## src/rtl/axis_fork_scheduler_if.sv

```systemverilog
// AXI-Stream style handshake bundle shared by the upstream and gated
// downstream sides of the fork scheduler.
`timescale 1ns/1ps
interface axis_fork_scheduler_if #(
  parameter int DATA_WIDTH = 64
) ();
  logic [DATA_WIDTH-1:0] tdata;
  logic                  tlast;
  logic                  tvalid;
  logic                  tready;

  modport master (output tdata, output tlast, output tvalid, input tready);
  modport slave  (input tdata, input tlast, input tvalid, output tready);
endinterface

```

## src/rtl/axis_fork_scheduler.sv

```systemverilog
// Job scheduler that gates an AXI-Stream toward a fork arbiter for a fixed
// number of frames, tracks delivery, and guards the job with an idle timeout.
`timescale 1ns/1ps
module axis_fork_scheduler #(
  parameter int DATA_WIDTH = 64,
  parameter int CNT_WIDTH  = 16,
  parameter int TO_WIDTH   = 20
) (
  input  logic                  clk,
  input  logic                  rst,
  input  logic                  start,
  input  logic                  abort,
  input  logic [CNT_WIDTH-1:0]  cfg_frame_count,
  input  logic [TO_WIDTH-1:0]   cfg_timeout,
  axis_fork_scheduler_if.slave  s_axis,
  axis_fork_scheduler_if.master m_axis,
  output logic                  fork_enable,
  input  logic                  fork_done,
  output logic                  busy,
  output logic                  done,
  output logic                  error,
  output logic [CNT_WIDTH-1:0]  frames_in,
  output logic [CNT_WIDTH-1:0]  frames_out
);

  typedef enum logic [2:0] {
    ST_IDLE  = 3'd0,
    ST_RUN   = 3'd1,
    ST_DRAIN = 3'd2,
    ST_DONE  = 3'd3,
    ST_ERR   = 3'd4
  } state_t;

  localparam logic [CNT_WIDTH-1:0] CNT_ZERO = {CNT_WIDTH{1'b0}};
  localparam logic [CNT_WIDTH-1:0] CNT_ONE  = {{(CNT_WIDTH-1){1'b0}}, 1'b1};
  localparam logic [TO_WIDTH-1:0]  TO_ZERO  = {TO_WIDTH{1'b0}};
  localparam logic [TO_WIDTH-1:0]  TO_ONE   = {{(TO_WIDTH-1){1'b0}}, 1'b1};
  localparam logic [TO_WIDTH-1:0]  TO_MAX   = {TO_WIDTH{1'b1}};

  state_t               state_r, state_nxt_s;
  logic [CNT_WIDTH-1:0] target_r, frames_in_r, frames_out_r;
  logic [CNT_WIDTH-1:0] frames_in_nxt_s, frames_out_nxt_s;
  logic [TO_WIDTH-1:0]  timeout_r, idle_r, idle_nxt_s;
  logic                 fork_enable_r, busy_r, done_r, error_r, error_nxt_s;
  logic                 open_s, beat_s, last_beat_s, activity_s, in_job_s;
  logic                 accept_start_s, timeout_hit_s;

  // The gate is purely combinational; only RUN lets beats through.
  assign open_s        = (state_r == ST_RUN);
  assign m_axis.tdata  = s_axis.tdata[DATA_WIDTH-1:0];
  assign m_axis.tlast  = s_axis.tlast;
  assign m_axis.tvalid = s_axis.tvalid & open_s;
  assign s_axis.tready = m_axis.tready & open_s;

  assign beat_s         = s_axis.tvalid & m_axis.tready & open_s;
  assign last_beat_s    = beat_s & s_axis.tlast;
  assign activity_s     = beat_s | fork_done;
  assign in_job_s       = (state_r == ST_RUN) || (state_r == ST_DRAIN);
  assign accept_start_s = start & ~abort & ((state_r == ST_IDLE) || (state_r == ST_ERR));
  assign timeout_hit_s  = in_job_s & (timeout_r != TO_ZERO) & ~activity_s & (idle_r >= timeout_r);

  assign fork_enable = fork_enable_r;
  assign busy        = busy_r;
  assign done        = done_r;
  assign error       = error_r;
  assign frames_in   = frames_in_r;
  assign frames_out  = frames_out_r;

  // Next-state, counter and error-flag decisions.
  always_comb begin
    state_nxt_s      = state_r;
    frames_in_nxt_s  = frames_in_r;
    frames_out_nxt_s = frames_out_r;
    idle_nxt_s       = idle_r;
    error_nxt_s      = error_r;

    // Counters freeze in the abort cycle so the status reflects the job as cut off.
    if (in_job_s && !abort) begin
      if (last_beat_s) begin
        frames_in_nxt_s = frames_in_r + CNT_ONE;
      end else begin
        frames_in_nxt_s = frames_in_r;
      end
      if (fork_done && (frames_out_r < target_r)) begin
        frames_out_nxt_s = frames_out_r + CNT_ONE;
      end else begin
        frames_out_nxt_s = frames_out_r;
      end
      if (activity_s) begin
        idle_nxt_s = TO_ZERO;
      end else if (idle_r != TO_MAX) begin
        idle_nxt_s = idle_r + TO_ONE;
      end else begin
        idle_nxt_s = idle_r;
      end
    end else begin
      idle_nxt_s = idle_r;
    end

    case (state_r)
      ST_IDLE, ST_ERR: begin
        if (abort) begin
          state_nxt_s = ST_IDLE;
        end else if (start) begin
          frames_in_nxt_s  = CNT_ZERO;
          frames_out_nxt_s = CNT_ZERO;
          idle_nxt_s       = TO_ZERO;
          error_nxt_s      = 1'b0;
          state_nxt_s      = (cfg_frame_count != CNT_ZERO) ? ST_RUN : ST_DONE;
        end else begin
          state_nxt_s = state_r;
        end
      end
      ST_RUN: begin
        if (abort) begin
          state_nxt_s = ST_IDLE;
        end else if (last_beat_s && (frames_in_nxt_s == target_r)) begin
          state_nxt_s = ST_DRAIN;
        end else if (timeout_hit_s) begin
          state_nxt_s = ST_ERR;
          error_nxt_s = 1'b1;
        end else begin
          state_nxt_s = ST_RUN;
        end
      end
      ST_DRAIN: begin
        if (abort) begin
          state_nxt_s = ST_IDLE;
        end else if (frames_out_nxt_s == target_r) begin
          state_nxt_s = ST_DONE;
        end else if (timeout_hit_s) begin
          state_nxt_s = ST_ERR;
          error_nxt_s = 1'b1;
        end else begin
          state_nxt_s = ST_DRAIN;
        end
      end
      ST_DONE: begin
        state_nxt_s = ST_IDLE;
      end
      default: begin
        state_nxt_s = ST_IDLE;
      end
    endcase
  end

  // State, counters, latched configuration and registered control outputs.
  always_ff @(posedge clk or posedge rst) begin
    if (rst) begin
      state_r       <= ST_IDLE;
      target_r      <= CNT_ZERO;
      timeout_r     <= TO_ZERO;
      frames_in_r   <= CNT_ZERO;
      frames_out_r  <= CNT_ZERO;
      idle_r        <= TO_ZERO;
      error_r       <= 1'b0;
      fork_enable_r <= 1'b0;
      busy_r        <= 1'b0;
      done_r        <= 1'b0;
    end else begin
      state_r      <= state_nxt_s;
      frames_in_r  <= frames_in_nxt_s;
      frames_out_r <= frames_out_nxt_s;
      idle_r       <= idle_nxt_s;
      error_r      <= error_nxt_s;
      if (accept_start_s) begin
        target_r  <= cfg_frame_count;
        timeout_r <= cfg_timeout;
      end
      // Outputs decode the upcoming state so they line up with it exactly.
      fork_enable_r <= (state_nxt_s == ST_RUN) || (state_nxt_s == ST_DRAIN);
      busy_r        <= (state_nxt_s == ST_RUN) || (state_nxt_s == ST_DRAIN);
      done_r        <= (state_nxt_s == ST_DONE);
    end
  end

endmodule

```

## src/flat_wrapper.sv

```systemverilog
// flat-port wrapper written by rule: the top's interface ports become plain ports
module axis_fork_scheduler_flat 
#(
  parameter int DATA_WIDTH = 64,
  parameter int CNT_WIDTH  = 16,
  parameter int TO_WIDTH   = 20
)
  (clk, rst, start, abort, cfg_frame_count, cfg_timeout, fork_enable, fork_done, busy, done, error, frames_in, frames_out, s_axis_tdata, s_axis_tlast, s_axis_tvalid, s_axis_tready, m_axis_tdata, m_axis_tlast, m_axis_tvalid, m_axis_tready);
  axis_fork_scheduler_if #(.DATA_WIDTH(DATA_WIDTH)) s_axis_i ();
  axis_fork_scheduler_if #(.DATA_WIDTH(DATA_WIDTH)) m_axis_i ();
  input  logic clk;
  input  logic rst;
  input  logic start;
  input  logic abort;
  input  logic [CNT_WIDTH-1:0] cfg_frame_count;
  input  logic [TO_WIDTH-1:0] cfg_timeout;
  output logic fork_enable;
  input  logic fork_done;
  output logic busy;
  output logic done;
  output logic error;
  output logic [CNT_WIDTH-1:0] frames_in;
  output logic [CNT_WIDTH-1:0] frames_out;
  input wire logic [$bits(s_axis_i.tdata)-1:0] s_axis_tdata;
  input wire logic [$bits(s_axis_i.tlast)-1:0] s_axis_tlast;
  input wire logic [$bits(s_axis_i.tvalid)-1:0] s_axis_tvalid;
  output wire logic [$bits(s_axis_i.tready)-1:0] s_axis_tready;
  output wire logic [$bits(m_axis_i.tdata)-1:0] m_axis_tdata;
  output wire logic [$bits(m_axis_i.tlast)-1:0] m_axis_tlast;
  output wire logic [$bits(m_axis_i.tvalid)-1:0] m_axis_tvalid;
  input wire logic [$bits(m_axis_i.tready)-1:0] m_axis_tready;
  assign s_axis_i.tdata = s_axis_tdata;
  assign s_axis_i.tlast = s_axis_tlast;
  assign s_axis_i.tvalid = s_axis_tvalid;
  assign s_axis_tready = s_axis_i.tready;
  assign m_axis_tdata = m_axis_i.tdata;
  assign m_axis_tlast = m_axis_i.tlast;
  assign m_axis_tvalid = m_axis_i.tvalid;
  assign m_axis_i.tready = m_axis_tready;
  axis_fork_scheduler #(.DATA_WIDTH(DATA_WIDTH), .CNT_WIDTH(CNT_WIDTH), .TO_WIDTH(TO_WIDTH)) u_core (.clk(clk), .rst(rst), .start(start), .abort(abort), .cfg_frame_count(cfg_frame_count), .cfg_timeout(cfg_timeout), .s_axis(s_axis_i), .m_axis(m_axis_i), .fork_enable(fork_enable), .fork_done(fork_done), .busy(busy), .done(done), .error(error), .frames_in(frames_in), .frames_out(frames_out));
endmodule
```

## config.mk

```make
export PLATFORM = ihp-sg13g2
export DESIGN_NAME = axis_fork_scheduler_flat
export DESIGN_NICKNAME = d
export VERILOG_FILES = /design/src/rtl/axis_fork_scheduler_if.sv /design/src/rtl/axis_fork_scheduler.sv /design/src/flat_wrapper.sv
export SDC_FILE = /design/constraint.sdc
export NUM_CORES = 1
export LEC_CHECK = 0
export BUFFER_PORTS_ARGS = -buffer_cell sg13g2_buf_2
export CAP_MARGIN = 20
export CELL_PAD_IN_SITES_DETAIL_PLACEMENT = 1
export CELL_PAD_IN_SITES_GLOBAL_PLACEMENT = 2
export CORE_MARGIN = 17
export CORE_UTILIZATION = 33
export DETAILED_ROUTE_END_ITERATION = 10
export HOLD_SLACK_MARGIN = 0.12
export PLACE_DENSITY = 0.83
export SYNTH_ARGS = -nofsm -noshare
export SYNTH_HDL_FRONTEND = slang
export SYNTH_SLANG_ARGS = --single-unit
```

## constraint.sdc

```tcl
create_clock -name clk -period 2.4 [get_ports clk]
set_clock_uncertainty 0.1 [all_clocks]
set_input_delay 0.12 -clock clk [delete_from_list [all_inputs] [get_ports clk]]
set_output_delay 0.12 -clock clk [all_outputs]
set_load 0.01 [all_outputs]
```

## ihp-sg13g2_excerpts/config.mk

```make
# Some lines of ihp-sg13g2/config.mk
# A value set with ?= is a default, which the design's own settings replace.
export DONT_USE_CELLS += \
sg13g2_lgcp_1 \
sg13g2_sighold \
sg13g2_slgcp_1 \
sg13g2_dfrbp_2
export MIN_ROUTING_LAYER    ?= Metal2
export MAX_ROUTING_LAYER    ?= Metal5
```

## ihp-sg13g2_excerpts/tech.lef

```lef
# Some lines of ihp-sg13g2/lef/sg13g2_tech.lef
LAYER Metal1
  TYPE ROUTING ;
  DIRECTION HORIZONTAL ;
  PITCH 0.42 ;
  WIDTH 0.16 ;
END Metal1
LAYER Metal2
  TYPE ROUTING ;
  DIRECTION VERTICAL ;
  PITCH 0.48 ;
  WIDTH 0.20 ;
END Metal2
LAYER Metal3
  TYPE ROUTING ;
  DIRECTION HORIZONTAL ;
  PITCH 0.42 ;
  WIDTH 0.20 ;
END Metal3
LAYER Metal4
  TYPE ROUTING ;
  DIRECTION VERTICAL ;
  PITCH 0.48 ;
  WIDTH 0.20 ;
END Metal4
LAYER Metal5
  TYPE ROUTING ;
  DIRECTION HORIZONTAL ;
  PITCH 0.42 ;
  WIDTH 0.20 ;
END Metal5
# Some lines of ihp-sg13g2/lef/sg13g2_stdcell.lef
SITE CoreSite
  CLASS CORE ;
  SIZE 0.48 BY 3.78 ;
END CoreSite
```

## ihp-sg13g2_excerpts/setRC.tcl

```tcl
# Some lines of ihp-sg13g2/setRC.tcl
# Resistance in kohm and capacitance in pF, per um of wire. Final timing uses extracted values instead.
set_layer_rc -layer Metal2 -resistance 2.53519E-03 -capacitance 1.69121E-04
set_layer_rc -layer Metal3 -resistance 1.54329E-03 -capacitance 1.82832E-04
set_layer_rc -layer Metal4 -resistance 6.31424E-04 -capacitance 1.66454E-04
set_layer_rc -layer Metal5 -resistance 6.84051E-04 -capacitance 8.57431E-05
set_wire_rc -signal -resistance 2.07259E-03 -capacitance 1.73072E-04
set_wire_rc -clock -resistance 2.48603E-03 -capacitance 1.44812E-04
```

## ihp-sg13g2_excerpts/cells.lib

```liberty
/* An excerpt, not the whole library; the values are those that the flow read. It holds, for a
   selection of cell families, the type with the most total area after synthesis of the first run.
   It also covers part of the worst setup path after synthesis of the first run. Some of that path's
   arcs have their delay table, in full. Of an arc's conditions, only those that set its delay on
   the path are kept. Everything else is left out. */
/* ihp-sg13g2/lib/sg13g2_stdcell_typ_1p20V_25C.lib */
library (sg13g2_stdcell_typ_1p20V_25C) {
  delay_model : table_lookup;
  capacitive_load_unit (1,pf);
  leakage_power_unit : "1pW";
  time_unit : "1ns";
  voltage_unit : "1V";
  nom_temperature : 25;
  nom_voltage : 1.2;
  operating_conditions (sg13g2_stdcell_typ_1p20V_25C) {
    process : 1;
    temperature : 25;
    voltage : 1.2;
  }
  lu_table_template (TIMING_DELAY_7x7ds1) {
    variable_1 : input_net_transition;
    variable_2 : total_output_net_capacitance;
  }
  cell (sg13g2_a221oi_1) {
    area : 14.5152;
    pin (Y) {
      direction : "output";
      function : "!((A1*A2)+(B1*B2)+C1)";
      timing () {
        related_pin : "C1";
        timing_sense : negative_unate;
        timing_type : combinational;
        when : "(!A1 * !A2 * B1 * !B2)";
        cell_rise (TIMING_DELAY_7x7ds1) {
          index_1 ("0.0186, 0.0966, 0.174, 0.3294, 0.6408, 1.263, 2.5074");
          index_2 ("0.001, 0.0234, 0.039, 0.0648, 0.108, 0.18, 0.3");
          values ( \
            "0.0608354, 0.227885, 0.341697, 0.529318, 0.843513, 1.36626, 2.23792", \
            "0.0892334, 0.26018, 0.37449, 0.563122, 0.87719, 1.40026, 2.27207", \
            "0.109292, 0.292247, 0.406441, 0.594483, 0.909389, 1.43285, 2.30499", \
            "0.137198, 0.353747, 0.473468, 0.66322, 0.977477, 1.50082, 2.3732", \
            "0.175883, 0.451569, 0.591102, 0.796462, 1.11776, 1.64131, 2.51338", \
            "0.228116, 0.588272, 0.763505, 1.01112, 1.37087, 1.91693, 2.78838", \
            "0.29925, 0.771963, 1.00366, 1.3207, 1.76815, 2.39893, 3.33436" \
          );
        }
      }
    }
    pin (A1) {
      direction : "input";
      capacitance : 0.00296655;
      rise_capacitance : 0.00294125;
      fall_capacitance : 0.00299185;
    }
    pin (A2) {
      direction : "input";
      capacitance : 0.00300247;
      rise_capacitance : 0.00305076;
      fall_capacitance : 0.00295419;
    }
    pin (B1) {
      direction : "input";
      capacitance : 0.00292453;
      rise_capacitance : 0.00291621;
      fall_capacitance : 0.00293285;
    }
    pin (B2) {
      direction : "input";
      capacitance : 0.00302059;
      rise_capacitance : 0.00308525;
      fall_capacitance : 0.00295594;
    }
    pin (C1) {
      direction : "input";
      capacitance : 0.0028559;
      rise_capacitance : 0.00293337;
      fall_capacitance : 0.00277843;
    }
  }
  cell (sg13g2_and3_1) {
    area : 12.7008;
    pin (X) {
      direction : "output";
      function : "(A*B*C)";
      timing () {
        related_pin : "B";
        timing_sense : positive_unate;
        timing_type : combinational;
        cell_fall (TIMING_DELAY_7x7ds1) {
          index_1 ("0.0186, 0.0966, 0.174, 0.3294, 0.6408, 1.263, 2.5074");
          index_2 ("0.001, 0.0234, 0.039, 0.0648, 0.108, 0.18, 0.3");
          values ( \
            "0.0656577, 0.1233, 0.158554, 0.216025, 0.312122, 0.472035, 0.738394", \
            "0.102498, 0.161188, 0.196473, 0.254147, 0.350312, 0.510173, 0.776378", \
            "0.126763, 0.187159, 0.222501, 0.280332, 0.376346, 0.536444, 0.802641", \
            "0.161503, 0.22569, 0.261164, 0.319097, 0.415339, 0.575236, 0.841622", \
            "0.20901, 0.28044, 0.316142, 0.374215, 0.47055, 0.62985, 0.896479", \
            "0.266823, 0.351106, 0.388785, 0.446504, 0.542639, 0.702145, 0.968107", \
            "0.333945, 0.437544, 0.479415, 0.539161, 0.636429, 0.795597, 1.06211" \
          );
        }
      }
    }
    pin (A) {
      direction : "input";
      capacitance : 0.00253572;
      rise_capacitance : 0.0025286;
      fall_capacitance : 0.00254283;
    }
    pin (B) {
      direction : "input";
      capacitance : 0.00251441;
      rise_capacitance : 0.00255653;
      fall_capacitance : 0.00247229;
    }
    pin (C) {
      direction : "input";
      capacitance : 0.00252248;
      rise_capacitance : 0.00257661;
      fall_capacitance : 0.00246835;
    }
  }
  cell (sg13g2_buf_1) {
    area : 7.2576;
    cell_leakage_power : 110.317;
    pin (X) {
      direction : "output";
      function : "A";
    }
    pin (A) {
      direction : "input";
      capacitance : 0.00226339;
      rise_capacitance : 0.00229273;
      fall_capacitance : 0.00223405;
    }
  }
  cell (sg13g2_dfrbpq_1) {
    area : 48.9888;
    cell_leakage_power : 510.516;
    pin (Q) {
      direction : "output";
      function : "IQ";
    }
    pin (CLK) {
      direction : "input";
      capacitance : 0.00276968;
      rise_capacitance : 0.00296935;
      fall_capacitance : 0.00253673;
    }
    pin (D) {
      direction : "input";
      capacitance : 0.00141962;
      rise_capacitance : 0.00140953;
      fall_capacitance : 0.00142972;
    }
    pin (RESET_B) {
      direction : "input";
      capacitance : 0.00508666;
      rise_capacitance : 0.00509659;
      fall_capacitance : 0.00507838;
    }
    ff (IQ,IQN) {
      clear : "RESET_B'";
      clocked_on : "CLK";
      next_state : "D";
    }
  }
  cell (sg13g2_mux2_1) {
    area : 18.144;
    cell_leakage_power : 246.339;
    pin (X) {
      direction : "output";
      function : "(!S*A0)+(S*A1)";
    }
    pin (A0) {
      direction : "input";
      capacitance : 0.00278055;
      rise_capacitance : 0.00282301;
      fall_capacitance : 0.00273808;
    }
    pin (A1) {
      direction : "input";
      capacitance : 0.00288461;
      rise_capacitance : 0.0029269;
      fall_capacitance : 0.00284232;
    }
    pin (S) {
      direction : "input";
      capacitance : 0.00505031;
      rise_capacitance : 0.00509659;
      fall_capacitance : 0.00500403;
    }
  }
  cell (sg13g2_nand4_1) {
    area : 10.8864;
    pin (Y) {
      direction : "output";
      function : "!(A*B*C*D)";
      timing () {
        related_pin : "C";
        timing_sense : negative_unate;
        timing_type : combinational;
        cell_fall (TIMING_DELAY_7x7ds1) {
          index_1 ("0.0186, 0.0966, 0.174, 0.3294, 0.6408, 1.263, 2.5074");
          index_2 ("0.001, 0.0234, 0.039, 0.0648, 0.108, 0.18, 0.3");
          values ( \
            "0.0791897, 0.257114, 0.379621, 0.581898, 0.920276, 1.48483, 2.42468", \
            "0.10484, 0.287102, 0.410026, 0.612881, 0.951772, 1.51633, 2.45636", \
            "0.122763, 0.31317, 0.436788, 0.639716, 0.978718, 1.5433, 2.48382", \
            "0.149237, 0.359991, 0.487556, 0.692292, 1.03187, 1.59691, 2.53813", \
            "0.184844, 0.43981, 0.57861, 0.793643, 1.13878, 1.70466, 2.64554", \
            "0.231357, 0.56474, 0.728882, 0.968928, 1.3381, 1.91894, 2.86522", \
            "0.305536, 0.750595, 0.96008, 1.24848, 1.67121, 2.30329, 3.28792" \
          );
        }
      }
    }
    pin (A) {
      direction : "input";
      capacitance : 0.00287103;
      rise_capacitance : 0.00290247;
      fall_capacitance : 0.00283958;
    }
    pin (B) {
      direction : "input";
      capacitance : 0.00301034;
      rise_capacitance : 0.00310698;
      fall_capacitance : 0.00291369;
    }
    pin (C) {
      direction : "input";
      capacitance : 0.00302907;
      rise_capacitance : 0.00313842;
      fall_capacitance : 0.00291972;
    }
    pin (D) {
      direction : "input";
      capacitance : 0.00299934;
      rise_capacitance : 0.00312127;
      fall_capacitance : 0.00287742;
    }
  }
  cell (sg13g2_nor2_1) {
    area : 7.2576;
    cell_leakage_power : 82.9235;
    pin (Y) {
      direction : "output";
      function : "!(A+B)";
    }
    pin (A) {
      direction : "input";
      capacitance : 0.00304068;
      rise_capacitance : 0.00301218;
      fall_capacitance : 0.00306918;
    }
    pin (B) {
      direction : "input";
      capacitance : 0.00291906;
      rise_capacitance : 0.00299277;
      fall_capacitance : 0.00284534;
    }
  }
  cell (sg13g2_o21ai_1) {
    area : 9.072;
    cell_leakage_power : 126.64;
    pin (Y) {
      direction : "output";
      function : "!((A1+A2)*B1)";
    }
    pin (A1) {
      direction : "input";
      capacitance : 0.00337155;
      rise_capacitance : 0.00346418;
      fall_capacitance : 0.00327892;
    }
    pin (A2) {
      direction : "input";
      capacitance : 0.0033406;
      rise_capacitance : 0.00352754;
      fall_capacitance : 0.00315366;
    }
    pin (B1) {
      direction : "input";
      capacitance : 0.00320963;
      rise_capacitance : 0.00329962;
      fall_capacitance : 0.00311964;
    }
  }
}
```

# ---- After elaboration in Yosys (flattened, before gate mapping)
# Cells that the tools add are included.
dict set report word_totals {
  in_bits 108
  elab_cells 89
  reg_bits 94
  output_inout_bits 103
}
dict set report op_classes {
  n_reduce_logical 13
  eq_ne 15
  addsub 3
  order_cmp 2
  muxes 34
  n_bitwise 13
}
# cell n
set op_table {}
lappend op_table {{16-bit 2-to-1 mux} 10}
lappend op_table {{20-bit 2-to-1 mux} 6}
lappend op_table {{16-bit by 1-bit adder with 16-bit output, second input constant} 2}
lappend op_table {{16-bit == test} 2}
lappend op_table {{3-bit 2-to-1 mux} 8}
lappend op_table {{20-bit by 1-bit adder with 20-bit output, second input constant} 1}
lappend op_table {{20-bit >= comparator} 1}
lappend op_table {{20-bit != test, second input constant} 1}
lappend op_table {{20-bit nonzero test} 1}
lappend op_table {{16-bit < comparator} 1}
lappend op_table {{16-bit nonzero test} 1}
lappend op_table {{2-bit != test, second input constant} 6}
lappend op_table {{1-bit AND} 10}
lappend op_table {{3-bit by 2-bit == test with 1-bit output, second input constant} 3}
lappend op_table {{3-bit one-hot mux with 3 select lines} 1}
lappend op_table {{1-bit 2-to-1 mux} 7}
lappend op_table {{7-bit AND reduction} 1}
lappend op_table {{3-bit by 1-bit == test with 1-bit output, second input constant} 2}
lappend op_table {{3-bit == test, second input constant} 1}
lappend op_table {{1-bit logical AND} 3}
lappend op_table {{3-bit logical NOT} 1}
lappend op_table {{1-bit logical OR} 3}
lappend op_table {{1-bit one-hot mux with 3 select lines} 1}
lappend op_table {{3-bit nonzero test} 1}
lappend op_table {{5 further kinds} 6}

# ---- Depth between registers and ports, before layout
# Gate-level depths: netlist of the first run.
dict set report logic_depth {
  ltp_word 12
  ltp_mapped 14
  depth_no_buf 11
}

# ---- Worst setup path before layout of the first run
# No wires, ideal clock.
dict set report synth_path {
  path_kind {flip-flop to flip-flop}
  start {reg u_core.frames_out_r[14] (netlist: u_core.frames_out[14])}
  end {reg u_core.error_r (netlist: u_core.error)}
  n_path_buf 1
  stages_incl_launch_ff 13
  t_required_ps 2181
  setup_ps 119
  arrival_ps 2018
  path_slack_ps 163
  synth_period_minus_slack_ps 2237
  cell_sequence {dfrbpq_1 xnor2_1 and3_1 a221oi_1 nand3_1 buf_4 nor4_2 nand4_1 and3_1 a221oi_1 and3_2 nand3_1 a21o_1}
}
dict set report synth_via {
  elab_chain_len 7
  elab_cells_between_ends 8
  cone_classes {1 x add/sub; 1 x order compare; 2 x eq/ne; 2 x mux; 2 x reduce/logical}
}
# element line_no
set synth_rtl {}
lappend synth_rtl {{start: declaration} axis_fork_scheduler.sv:41} ;# logic [CNT_WIDTH-1:0] target_r, frames_in_r, frames_out_r;
lappend synth_rtl {{start signal: assignment} axis_fork_scheduler.sv:163} ;# frames_out_r <= frames_out_nxt_s;
lappend synth_rtl {{16-bit < comparator} axis_fork_scheduler.sv:84} ;# if (fork_done && (frames_out_r < target_r)) begin
lappend synth_rtl {{1-bit logical AND} axis_fork_scheduler.sv:84}
lappend synth_rtl {{16-bit 2-to-1 mux} axis_fork_scheduler.sv:84}
lappend synth_rtl {{16-bit 2-to-1 mux *} axis_fork_scheduler.sv:78} ;# if (in_job_s && !abort) begin
lappend synth_rtl {{16-bit == test *} axis_fork_scheduler.sv:129} ;# end else if (frames_out_nxt_s == target_r) begin
lappend synth_rtl {{2-bit != test (no source line) *} n/a}
lappend synth_rtl {{7-bit AND reduction (no source line) *} n/a}
lappend synth_rtl {{end signal: assignment} axis_fork_scheduler.sv:165} ;# error_r <= error_nxt_s;
lappend synth_rtl {{end: declaration} axis_fork_scheduler.sv:44} ;# logic fork_enable_r, busy_r, done_r, error_r, error_nxt_s;
# Every way passes the cells marked *; elsewhere a longest branch is shown, timed or not.
# A chain may end at the register's enable or synchronous reset.

# ---- Final worst setup path of the first run
dict set report layout_path {
  start {in s_axis_tvalid}
  end {reg u_core.state_r[1]}
}
dict set report layout_via {
  elab_chain_len 10
  elab_cells_between_ends 17
  cone_classes {1 x eq/ne; 8 x mux; 7 x bitwise; 1 x reduce/logical}
}
# element line_no
set layout_rtl {}
lappend layout_rtl {{start: declaration} flat_wrapper.sv:26} ;# input wire logic [$bits(s_axis_i.tvalid)-1:0] s_axis_tvalid;
lappend layout_rtl {{1-bit AND * (2 in a row)} axis_fork_scheduler.sv:55} ;# assign beat_s = s_axis.tvalid & m_axis.tready & open_s;
lappend layout_rtl {{1-bit AND / 1-bit bitwise OR (equally long branches)} {axis_fork_scheduler.sv:56, axis_fork_scheduler.sv:57}}
lappend layout_rtl {{16-bit 2-to-1 mux / 1-bit inverter (equally long branches)} {axis_fork_scheduler.sv:79, axis_fork_scheduler.sv:60}}
lappend layout_rtl {{16-bit 2-to-1 mux / 1-bit AND (equally long branches)} {axis_fork_scheduler.sv:78, axis_fork_scheduler.sv:60}}
lappend layout_rtl {{16-bit == test / 1-bit AND (equally long branches)} {axis_fork_scheduler.sv:117, axis_fork_scheduler.sv:60}}
lappend layout_rtl {{1-bit logical AND / 3-bit 2-to-1 mux (equally long branches)} {axis_fork_scheduler.sv:117, axis_fork_scheduler.sv:131}}
lappend layout_rtl {{3-bit 2-to-1 mux (on tied branches)} {axis_fork_scheduler.sv:117, axis_fork_scheduler.sv:129}}
lappend layout_rtl {{3-bit 2-to-1 mux (on tied branches)} {axis_fork_scheduler.sv:115, axis_fork_scheduler.sv:127}}
lappend layout_rtl {{3-bit one-hot mux with 3 select lines *} axis_fork_scheduler.sv:100} ;# case (state_r)
lappend layout_rtl {{net u_core.state_nxt_s[1]} axis_fork_scheduler.sv:40} ;# state_t state_r, state_nxt_s;
lappend layout_rtl {{end signal: assignment} axis_fork_scheduler.sv:161} ;# state_r <= state_nxt_s;
lappend layout_rtl {{end: declaration} axis_fork_scheduler.sv:40}
# Mark *: on every way through the listed nets, which the timed path passes. The rest lies on a longest branch.

# ---- Cells and area after synthesis of the first run, for the excerpt's cell types
# cell n total_area_um2
set synth_cell_usage {}
lappend synth_cell_usage {dfrbpq_1 94 4604.9}
lappend synth_cell_usage {buf_1 103 747.5}
lappend synth_cell_usage {mux2_1 34 616.9}
lappend synth_cell_usage {o21ai_1 66 598.8}
lappend synth_cell_usage {nor2_1 69 500.8}
lappend synth_cell_usage {nand4_1 22 239.5}
lappend synth_cell_usage {and3_1 11 139.7}
lappend synth_cell_usage {a221oi_1 8 116.1}
lappend synth_cell_usage {{other types (25)} 427 4308.5}
lappend synth_cell_usage {{all cells} 834 11872.8}

# ---- Cell delays on the worst setup path before layout of the first run
# No wires, ideal clock.
dict set report synth_path_start {
  path_kind {flip-flop to flip-flop}
  launch_clock_arrival_ns 0.0000
}
# cell arc edges input_slew_ns load_pF arc_delay_ns
set synth_path_arcs {}
lappend synth_path_arcs {dfrbpq_1 {CLK to Q} {rise to rise} 0.0000 0.0275 0.2239}
lappend synth_path_arcs {xnor2_1 {A to Y} {rise to fall} 0.1196 0.0256 0.1994}
lappend synth_path_arcs {and3_1 {B to X} {fall to fall} 0.1695 0.0087 0.1460}
lappend synth_path_arcs {a221oi_1 {A1 to Y} {fall to rise} 0.0418 0.0150 0.2412}
lappend synth_path_arcs {nand3_1 {B to Y} {rise to fall} 0.2544 0.0036 0.1282}
lappend synth_path_arcs {buf_4 {A to X} {fall to fall} 0.0841 0.0169 0.1050}
lappend synth_path_arcs {nor4_2 {C to Y} {fall to rise} 0.0301 0.0156 0.1827}
lappend synth_path_arcs {nand4_1 {C to Y} {rise to fall} 0.1935 0.0055 0.1646}
lappend synth_path_arcs {and3_1 {C to X} {fall to fall} 0.1109 0.0028 0.1172}
lappend synth_path_arcs {a221oi_1 {C1 to Y} {fall to rise} 0.0239 0.0026 0.0744}
lappend synth_path_arcs {and3_2 {A to X} {rise to rise} 0.1022 0.0088 0.1638}
lappend synth_path_arcs {nand3_1 {C to Y} {rise to fall} 0.0462 0.0113 0.1294}
lappend synth_path_arcs {a21o_1 {A2 to X} {fall to fall} 0.1276 0.0014 0.1418}
dict set report synth_capture {
  arrival_ns 2.0176
  t_required_ns 2.1807
  path_slack_ns 0.1631
}

==> results of run 1 <==
per-stage QoR:
stage          cells  setup TNS (ps)  worst slack [ps]
2_1_floorplan    834               0               163
3_3_place_gp     872               0              87.1
3_5_place_dp     872               0              6.57
6_report         944               0               136
5_1_grt          944           -92.6             -41.8
4_1_cts          936               0              11.5
cell families (layout without fill, tap and decap cells):
logic type,Yosys count,count (layout),synth area share (%)
AND/OR/NAND/NOR,342,342,26.6
buffers and inverters,166,276,11.1
XOR/XNOR,48,48,5.87
flip-flops,94,94,38.8
AO/OA/AOI/OAI,150,150,12.5
multiplexers,34,34,5.20
layer usage:
layer / part of all wire [%] / track usage [%] / vias to the layer above / routed length (um)
Metal5: 0.099 / 0 / - / 29
Metal4: 2.4 / 0.261 / 2 / 712
Metal3: 44 / 12.5 / 86 / 12900
Metal2: 53 / 18.8 / 2864 / 15600
Metal1: - / - / 3097 / -
layout make-up:
type	instances	area share [%]
inverter	45	1.81
multi-input combinational	574	43.6
clock buffer	17	5.45
clock inverter	2	0.0792
sequential	94	33.5
timing repair buffer	212	15.5
sequential cells by signal, indices dropped and copies added, names as in the netlist:
| name | cells |
|---|---|
| u_core.fork_enable | 1 |
| u_core.frames_out | 16 |
| u_core.target_r | 16 |
| u_core.error | 1 |
| u_core.done | 1 |
| u_core.timeout_r | 20 |
| u_core.state_r | 3 |
| u_core.frames_in | 16 |
| u_core.idle_r | 20 |
worst min-delay path by stage:
| stage | to | depth (start not counted) |
|---|---|---|
| 2_1_floorplan | u_core.target_r[13] | 2 |
| 3_3_place_gp | m_axis_tdata[12] | 0 |
| 3_5_place_dp | m_axis_tdata[12] | 0 |
| 4_1_cts | m_axis_tdata[12] | 0 |
| 5_1_grt | m_axis_tdata[41] | 0 |
| 6_report | m_axis_tdata[17] | 0 |
what timing repair did:
| action | in CTS | in global routing |
|---|---|---|
| setup endpoints to repair | 0 | 6 |
| hold endpoints to repair | 46 | 0 |
| setup buffers | 0 | 8 |
| gates resized for setup | 0 | 11 |
| hold buffers | 45 | 0 |
power by group through the flow:
stage          Combinational [mW]  Sequential [mW]  Clock, mW
6_report                    0.550             2.39       1.49
5_1_grt                     0.605             2.40       1.57
4_1_cts                     0.547             2.39       1.52
3_5_place_dp                0.499             2.41          0
3_3_place_gp                0.496             2.40          0
2_1_floorplan               0.434             2.35          0
placed cells by master, fill, tap and decap left out:
cell and instances:
a21o_1 11, a21o_2 1, a21oi_1 45, a21oi_2 1, a221oi_1 8, a22oi_1 18, and2_1 23, and3_1 11
and3_2 1, and4_1 10, buf_1 76, buf_16 16, buf_2 87, buf_4 4, buf_8 1, dfrbpq_1 91
dfrbpq_2 3, dlygate4sd3_1 45, inv_1 45, inv_2 2, mux2_1 34, nand2_1 53, nand2b_1 29, nand3_1 30
nand3b_1 10, nand4_1 22, nor2_1 69, nor2b_1 25, nor3_1 23, nor4_1 18, nor4_2 5, o21ai_1 66
or2_1 6, or3_1 1, or3_2 1, or4_1 5, xnor2_1 33, xor2_1 15
==> results.toml, run 1 <==
[outcome]
outcome = "finished, violations left"
violations = "fanout limit"

[yosys]
ys_ff_latch = 94
yosys-top-cells-area = "dfrbpq_1, buf_1, mux2_1, o21ai_1, nor2_1"
synth_commonest_cells = "buf_1, dfrbpq_1, nor2_1, o21ai_1, nand2_1"
synth.largest_area_cell = "dfrbpq_1"
synth_area_um2 = 11900
synth_top_area_share_pct = 38.8
ys_warn_count = 1
synth_fp_nets = 942
synthCells = 834
synth_cell_types = 33
synth_most_common_cell = "buf_1"
ys_seq_area_share_pct = 38.8
synth.avg_cell_area_um2 = 14.2
synth_ff_type = "dfrbpq_1"

[floorplan]
pin_count = 211
core_region_area_um2 = 35000
initial_core_util_pct = 33.9
die_y_um = 224
row_count = 49
dieWidth_um = 224
die-area_um2 = 50000
taps = 0

[timing]
fin_crit_sh_pct = 94.3
hold_ws_ps = 140
worst_pin_slew_ps = 383
finalMaxSlewViolations = 0
layout_min_cycle_time_ps = 2260
relSlewSlack_pct = 84.7
setup_violations = 0
hold_viol_final = 0
fmax_mhz = 442
drv_fanout = 1

[power]
ir_worst_vdd_uv = 7760
swShare_pct = 19.6
internal_power_mw = 3.56
cellLeakagePower_nw = 1320
combPwrFrac_pct = 12.4
finalPower_mw = 4.43
power-per-cell-area_nw_per_um2 = 322
seq_power_share_pct = 53.9
p_switching_uw = 869
clkPwrFrac_pct = 33.7

[critical_path]
cp.buffers_inverters = 4
cp.depth = 15
critical_path.cell_chain = "dlygate4sd3_1 -> buf_2 -> nand3_1 -> nor4_2 -> buf_2 -> buf_1 -> and4_1 -> xnor2_1 -> a22oi_1 -> nor4_1 -> and2_1 -> a22oi_1 -> nand2_1 -> a21oi_1 -> nor3_1"
critPathCaptureType = "flip-flop"
worstPathArrival_ps = 2330
ff2ff_path_depth = 14
worstPathRequired_ps = 2470
r2r_start = "u_core.frames_out[2]"
cp-endpoint = "u_core.state_r[1]"
crit_start = "s_axis_tvalid"
critPathKind = "in2reg"
reg2reg_slack_ps = 140
worstReg2RegEnd = "u_core.error"
crit_slowest_cell = "dlygate4sd3_1"
start_kind = "input pin"
slowest_delay_ps = 350
worst-path-max-fanout = 5
critical_path.top_delay_family = "simple AND/OR/NAND/NOR gates"

[clock_network]
cts_max_level = 4
clk_latency_ps = 300
cts_root_buffer = "buf_8"
clock-sinks = 94
clk_pin_slew_ps = 30
cts-buffers-inserted = 17
clockBufferDepth = 2
tritoncts = "done"

[final_layout]
diodes = 0
drive_above_1_share_pct = 12.9
seqCellArea_um2 = 4610
fillers = 2484
utilization_pct = 39.2
multi_input_area_um2 = 5990
design_area_um2 = 13700
syn2layout_area_growth_pct = 15.7
nNetsFinal = 1052

[placement]
place_congestion = 0.497
portBuffers = 82
place_hpwl_mm = 23.1
place_area_um2 = 12100

[route]
drt_pass1_iterations = 4
ant_nets = 0
vias = 6049
routed_wl_mm = 29.1
drtIter0Drc = 300
drcViolationCount = 0
vias_per_cell = 6.41
wl_per_cell_um = 30.9

[grt]
grt_pass1_vias = 6467
track_usage_pct = 7.70
grt_max_degree = 17
antenna_found_initial = 0
grt_pass1_wl_mm = 44.8
gr-total-overflow = 0

[hold_path]
worstHoldStart = "s_axis_tdata[17]"
hp-class = "in2out"

[run]
drv_cap = 0
Note: power is estimated with default switching activity, not from simulation.
==> run 2: changes to the inputs <==
--- a/config.mk
+++ b/config.mk
@@ -5,6 +5,7 @@
 export SDC_FILE = /design/constraint.sdc
 export NUM_CORES = 1
 export LEC_CHECK = 0
+export ABC_AREA = 0
 export BUFFER_PORTS_ARGS = -buffer_cell sg13g2_buf_2
 export CAP_MARGIN = 20
 export CELL_PAD_IN_SITES_DETAIL_PLACEMENT = 1
@@ -13,7 +14,7 @@
 export CORE_UTILIZATION = 33
 export DETAILED_ROUTE_END_ITERATION = 10
 export HOLD_SLACK_MARGIN = 0.12
-export PLACE_DENSITY = 0.83
+export PLACE_DENSITY = 0.91
 export SYNTH_ARGS = -nofsm -noshare
 export SYNTH_HDL_FRONTEND = slang
 export SYNTH_SLANG_ARGS = --single-unit
==> results.toml, run 2 (synthesized netlist as in run 1, its figures left out) <==
[outcome]
outcome = "finished, violations left"
violations = "fanout limit"

[floorplan]
core_region_area_um2 = 35000
initial_core_util_pct = 33.9
die_y_um = 224
pin_count = 211
die-area_um2 = 50000
dieWidth_um = 224
taps = 0
row_count = 49

[critical_path]
worst-path-max-fanout = 5
critPathCaptureType = "flip-flop"
worstPathArrival_ps = 2410
critPathKind = "reg2reg"
start_kind = "flip-flop"
worstPathRequired_ps = 2490

[power]
combPwrFrac_pct = 12.8
seq_power_share_pct = 53.4
swShare_pct = 20.1
ir_worst_vdd_uv = 8710
internal_power_mw = 3.56
power-per-cell-area_nw_per_um2 = 326
p_switching_uw = 894
clkPwrFrac_pct = 33.8
cellLeakagePower_nw = 1330

[grt]
top_usage_layer = "Metal2"
antenna_found_initial = 0
grtUsagemetal4_pct = 0.0783
grt_pass1_wl_mm = 45.8
track_usage_pct = 7.88
use_metal3_pct = 12.1
grt_use_metal2_pct = 20.2
gr-total-overflow = 0
grt_max_degree = 17
grt_pass1_vias = 6501

[clock_network]
clockBufferDepth = 2
tritoncts = "done"
cts-buffers-inserted = 17
cts_max_level = 4
cts_root_buffer = "buf_8"
clock-sinks = 94
clk_pin_slew_ps = 30
clk_latency_ps = 310

[timing]
final.setup.worst_slack_ps = 76.2
drv_fanout = 1
hold_ws_ps = 130
finalMaxSlewViolations = 0
rsz0062_at_grt = "yes"
setup_violations = 0
layout_min_cycle_time_ps = 2320
fmax_mhz = 430
hold_viol_final = 0
fin_crit_sh_pct = 96.8
tns_ps = 0
worst_pin_slew_ps = 445
relSlewSlack_pct = 82.2

[route]
wl_per_cell_um = 31.9
drcViolationCount = 0
vias_per_cell = 6.56
routed_wl_mm = 29.9
ant_nets = 0
drt_pass1_iterations = 5
vias = 6156
drtIter0Drc = 321

[final_layout]
fillers = 2490
nNetsFinal = 1046
most-common-layout-cells = "dfrbpq_1, buf_2, buf_1"
syn2layout_area_growth_pct = 15.0
drive_above_1_share_pct = 12.8
stdcell_count = 938
utilization_pct = 39.0
layout_commonest_cell = "dfrbpq_1"
diodes = 0
biggestRegsByFlops = "u_core.idle_r x20, u_core.timeout_r x20"

[placement]
portBuffers = 82
dp.cells = 870
place_hpwl_mm = 23.5
dp_slack_ps = -38.7
place_congestion = 0.504

[run]
drv_cap = 0

[hold_path]
hp-class = "in2reg"
==> run 2: cell types whose count changed in the layout (fill, tap and decap cells not counted) <==
cell / delta
buf_4: -2
nor3_1: -1
and2_2: +1
and2_1: -1
dfrbpq_1: +3
dfrbpq_2: -3
nor2_1: -1
nor2_2: +1
nor3_2: +1
dlygate4sd3_1: -4
==> run 2: cell type report <==
cell class                 count  area (um^2)  share of cell area (%)
multi-input combinational    574         6000                    44.0
clock inverter                 2         10.9                  0.0797
sequential                    94         4600                    33.7
clock buffer                  17          749                    5.49
inverter                      45          249                    1.82
timing repair buffer         206         2040                    14.9
==> run 2: critical path: stages, from the launching register on <==
cell and delay, ps:
dfrbpq_1 230, xor2_1 180, and2_2 180, nand4_1 130, buf_2 120, buf_1 70
or4_1 270, nor4_1 160, nor3_1 60, a221oi_1 190, and3_2 210, nand3_1 90
buf_4 110, a21o_1 110
==> run 2: path summary, 6_finish.rpt <==
check,cells after the start,startpoint,slack (ps),end
hold / removal,5,s_axis_tvalid,130,u_core.frames_in[0]
hold reg to reg,2,u_core.idle_r[6],200,u_core.idle_r[6]
max in group asynchronous,6,rst,1030,u_core.idle_r[14]
min in group asynchronous,3,rst,460,u_core.timeout_r[2]
setup reg to reg,13,u_core.state_r[0],80,u_core.error
setup / recovery,13,u_core.state_r[0],80,u_core.error
==> run 2: per-stage QoR <==
| stage | instance area (um^2) | power [mW] |
|---|---|---|
| CTS | 13500 | 4.47 |
| finish | 13700 | 4.45 |
| detailed placement | 12100 | 2.91 |
| floorplan | 11900 | 2.78 |
| global placement | 12100 | 2.89 |
| global route | 13700 | 4.60 |
==> run 2: per-layer routing <==
layer | up-vias | wire [um]
Metal1 | 3079 | -
Metal2 | 2967 | 16600
Metal3 | 110 | 12700
Metal4 | 0 | 547
Metal5 | - | 0
==> run 2: power groups by stage <==
stage	combinational, mW	clock [mW]	sequential, mW
after floorplan	0.434	0	2.35
after global placement	0.501	0	2.39
after detailed placement	0.514	0	2.40
after CTS	0.561	1.53	2.38
after global routing	0.624	1.59	2.39
final	0.570	1.50	2.38
==> run 2: timing repair <==
| action | CTS | global route |
|---|---|---|
| setup buffers | 2 | 6 |
| resized for setup | 0 | 11 |
| hold endpoints to repair | 48 | 0 |
| endpoints found under the setup margin | 4 | 6 |
| hold buffers | 41 | 0 |
| pin swaps | 2 | 10 |
==> run 3: changes to the inputs <==
--- a/config.mk
+++ b/config.mk
@@ -6,7 +6,7 @@
 export NUM_CORES = 1
 export LEC_CHECK = 0
 export ABC_AREA = 0
-export BUFFER_PORTS_ARGS = -buffer_cell sg13g2_buf_2
+export BUFFER_PORTS_ARGS = -buffer_cell sg13g2_buf_4
 export CAP_MARGIN = 20
 export CELL_PAD_IN_SITES_DETAIL_PLACEMENT = 1
 export CELL_PAD_IN_SITES_GLOBAL_PLACEMENT = 2
@@ -14,7 +14,7 @@
 export CORE_UTILIZATION = 33
 export DETAILED_ROUTE_END_ITERATION = 10
 export HOLD_SLACK_MARGIN = 0.12
-export PLACE_DENSITY = 0.91
+export PLACE_DENSITY_LB_ADDON = 0.1
 export SYNTH_ARGS = -nofsm -noshare
 export SYNTH_HDL_FRONTEND = slang
 export SYNTH_SLANG_ARGS = --single-unit
==> constraint.sdc (replaced) <==
create_clock -name clk -period 2.4 [get_ports clk]
set_clock_uncertainty 0.1 [all_clocks]
set_input_delay 0.24 -clock clk [delete_from_list [all_inputs] [get_ports clk]]
set_output_delay 0.24 -clock clk [all_outputs]
set_load 0.01 [all_outputs]
==> results.toml, run 3 (synthesized netlist as in run 1, its figures left out) <==
[route]
drtIter0Drc = 269
drt_pass1_iterations = 4
ant_nets = 0
routed_wl_mm = 31.5
wl_per_cell_um = 32.7
vias = 6299
vias_per_cell = 6.53
drcViolationCount = 0

[critical_path]
reg2reg_slack_ps = 170
start_kind = "flip-flop"
worstPathRequired_ps = 2470
worst-path-max-fanout = 5
slowest_delay_ps = 230
ff2ff_path_depth = 13
critPathKind = "reg2reg"
worstPathArrival_ps = 2300
critPathCaptureType = "flip-flop"
worstReg2RegEnd = "u_core.state_r[1]"
cp-endpoint = "u_core.state_r[1]"
cp_common_cell = "nor4_2"
r2r_start = "u_core.state_r[0]"
crit_start = "u_core.state_r[0]"
critical_path.cell_chain = "buf_1 -> nand2b_2 -> nor4_2 -> buf_4 -> nand4_1 -> xor2_1 -> o21ai_1 -> or4_1 -> nor4_2 -> a22oi_1 -> nand2_1 -> a21oi_1 -> nor3_1"
crit_slowest_cell = "or4_1"

[floorplan]
taps = 0
dieWidth_um = 224
row_count = 49
pin_count = 211
die_y_um = 224
initial_core_util_pct = 33.9
die-area_um2 = 50000
core_region_area_um2 = 35000

[power]
ir_worst_vdd_uv = 3090
seq_power_share_pct = 52.9
clkPwrFrac_pct = 33.7
cellLeakagePower_nw = 1310
p_switching_uw = 900
combPwrFrac_pct = 13.4
power-per-cell-area_nw_per_um2 = 314
internal_power_mw = 3.59
swShare_pct = 20.1

[timing]
fin_crit_sh_pct = 93.1
finalMaxSlewViolations = 0
drv_fanout = 1
worst_pin_slew_ps = 406
layout_min_cycle_time_ps = 2230
hold_viol_final = 0
fmax_mhz = 448
relSlewSlack_pct = 83.8
rsz0062_at_grt = "yes"
final.setup.worst_slack_ps = 167
setup_violations = 0

[final_layout]
nNetsFinal = 1073
syn2layout_area_growth_pct = 20.5
diodes = 0
fillers = 2436
seqCellArea_um2 = 4610
utilization_pct = 40.8
design_area_um2 = 14300
biggestRegsByFlops = "u_core.idle_r x20, u_core.timeout_r x20"
multi_input_area_um2 = 6010
most-common-layout-cells = "buf_1, dfrbpq_1, buf_4"
drive_above_1_share_pct = 13.9
layout_commonest_cell = "buf_1"

[clock_network]
clk_pin_slew_ps = 30
clk_latency_ps = 300
tritoncts = "done"
cts_max_level = 4
cts-buffers-inserted = 17
cts_root_buffer = "buf_8"
clock-sinks = 94
clockBufferDepth = 2

[outcome]
outcome = "finished, violations left"
violations = "fanout limit"

[placement]
place_congestion = 0.507
place_hpwl_mm = 25.7
place_area_um2 = 12700
dp_slack_ps = -93.6
portBuffers = 82

[hold_path]
hp-class = "in2reg"

[run]
drv_cap = 0

[grt]
grt_pass1_vias = 6774
antenna_found_initial = 0
grt_pass1_wl_mm = 48.6
track_usage_pct = 8.43
grt_max_degree = 17
gr-total-overflow = 0
## run 3: worst max-delay path: cells and delay by family (launching register included)
family	cells	cell delay, ps
flops	1	190
compound gates	3	320
xor+xnor	1	140
simple gates	7	1060
buf+inv	2	280
## run 3: layout make-up
cell class	count	share of cell area, %
repair buffers	233	18.7
clock inverters	2	0.0761
flip-flops and latches	94	32.2
clock buffers	17	5.24
inverters	45	1.74
multi-input cells	574	42.0
## run 3: worst min path at each step
stage | start | endpoint | slack [ps] | cells after the start
finish | fork_done | u_core.idle_r[0] | 210 | 4
global route | fork_done | u_core.idle_r[0] | 230 | 4
CTS | fork_done | u_core.idle_r[0] | 210 | 4
detailed placement | u_core.idle_r[6] | u_core.idle_r[6] | 210 | 2
global placement | u_core.idle_r[6] | u_core.idle_r[6] | 200 | 2
floorplan | u_core.idle_r[6] | u_core.idle_r[6] | 170 | 2
## run 3: repair_timing
item                                    in CTS  in global routing
setup buffers                                2                 11
endpoints found under the hold margin       38                  0
hold buffers                                38                  0
pin swaps                                    1                 11
endpoints found under the setup margin       1                  6
gates resized for setup                      1                 18
## run 3: metrics by stage
step	total power, mW	instances	hold slack, ps	setup TNS [ps]
6_report	4.49	965	207	0
5_1_grt	4.66	965	226	-37.6
4_1_cts	4.52	954	211	0
3_5_place_dp	2.95	895	207	-93.6
3_3_place_gp	2.94	895	201	-59.6
2_1_floorplan	2.78	834	173	0
## run 3: per-layer routing
layer   global-route usage, %  part of all wire [%]  routed length (um)  vias to the layer above
Metal1                      -                     -                   -                     3143
Metal2                   22.6                    57               18100                     3021
Metal3                   12.0                    40               12700                      131
Metal4                  0.391                   2.5                 775                        4
Metal5                      0                 0.022                   7                        -
## run 3: power by group through the flow
stage	Sequential, mW	Clock [mW]	Combinational, mW
after detailed placement	2.40	0	0.555
after floorplan	2.35	0	0.434
after global routing	2.39	1.60	0.666
after global placement	2.39	0	0.547
after CTS	2.38	1.55	0.599
final	2.37	1.51	0.600
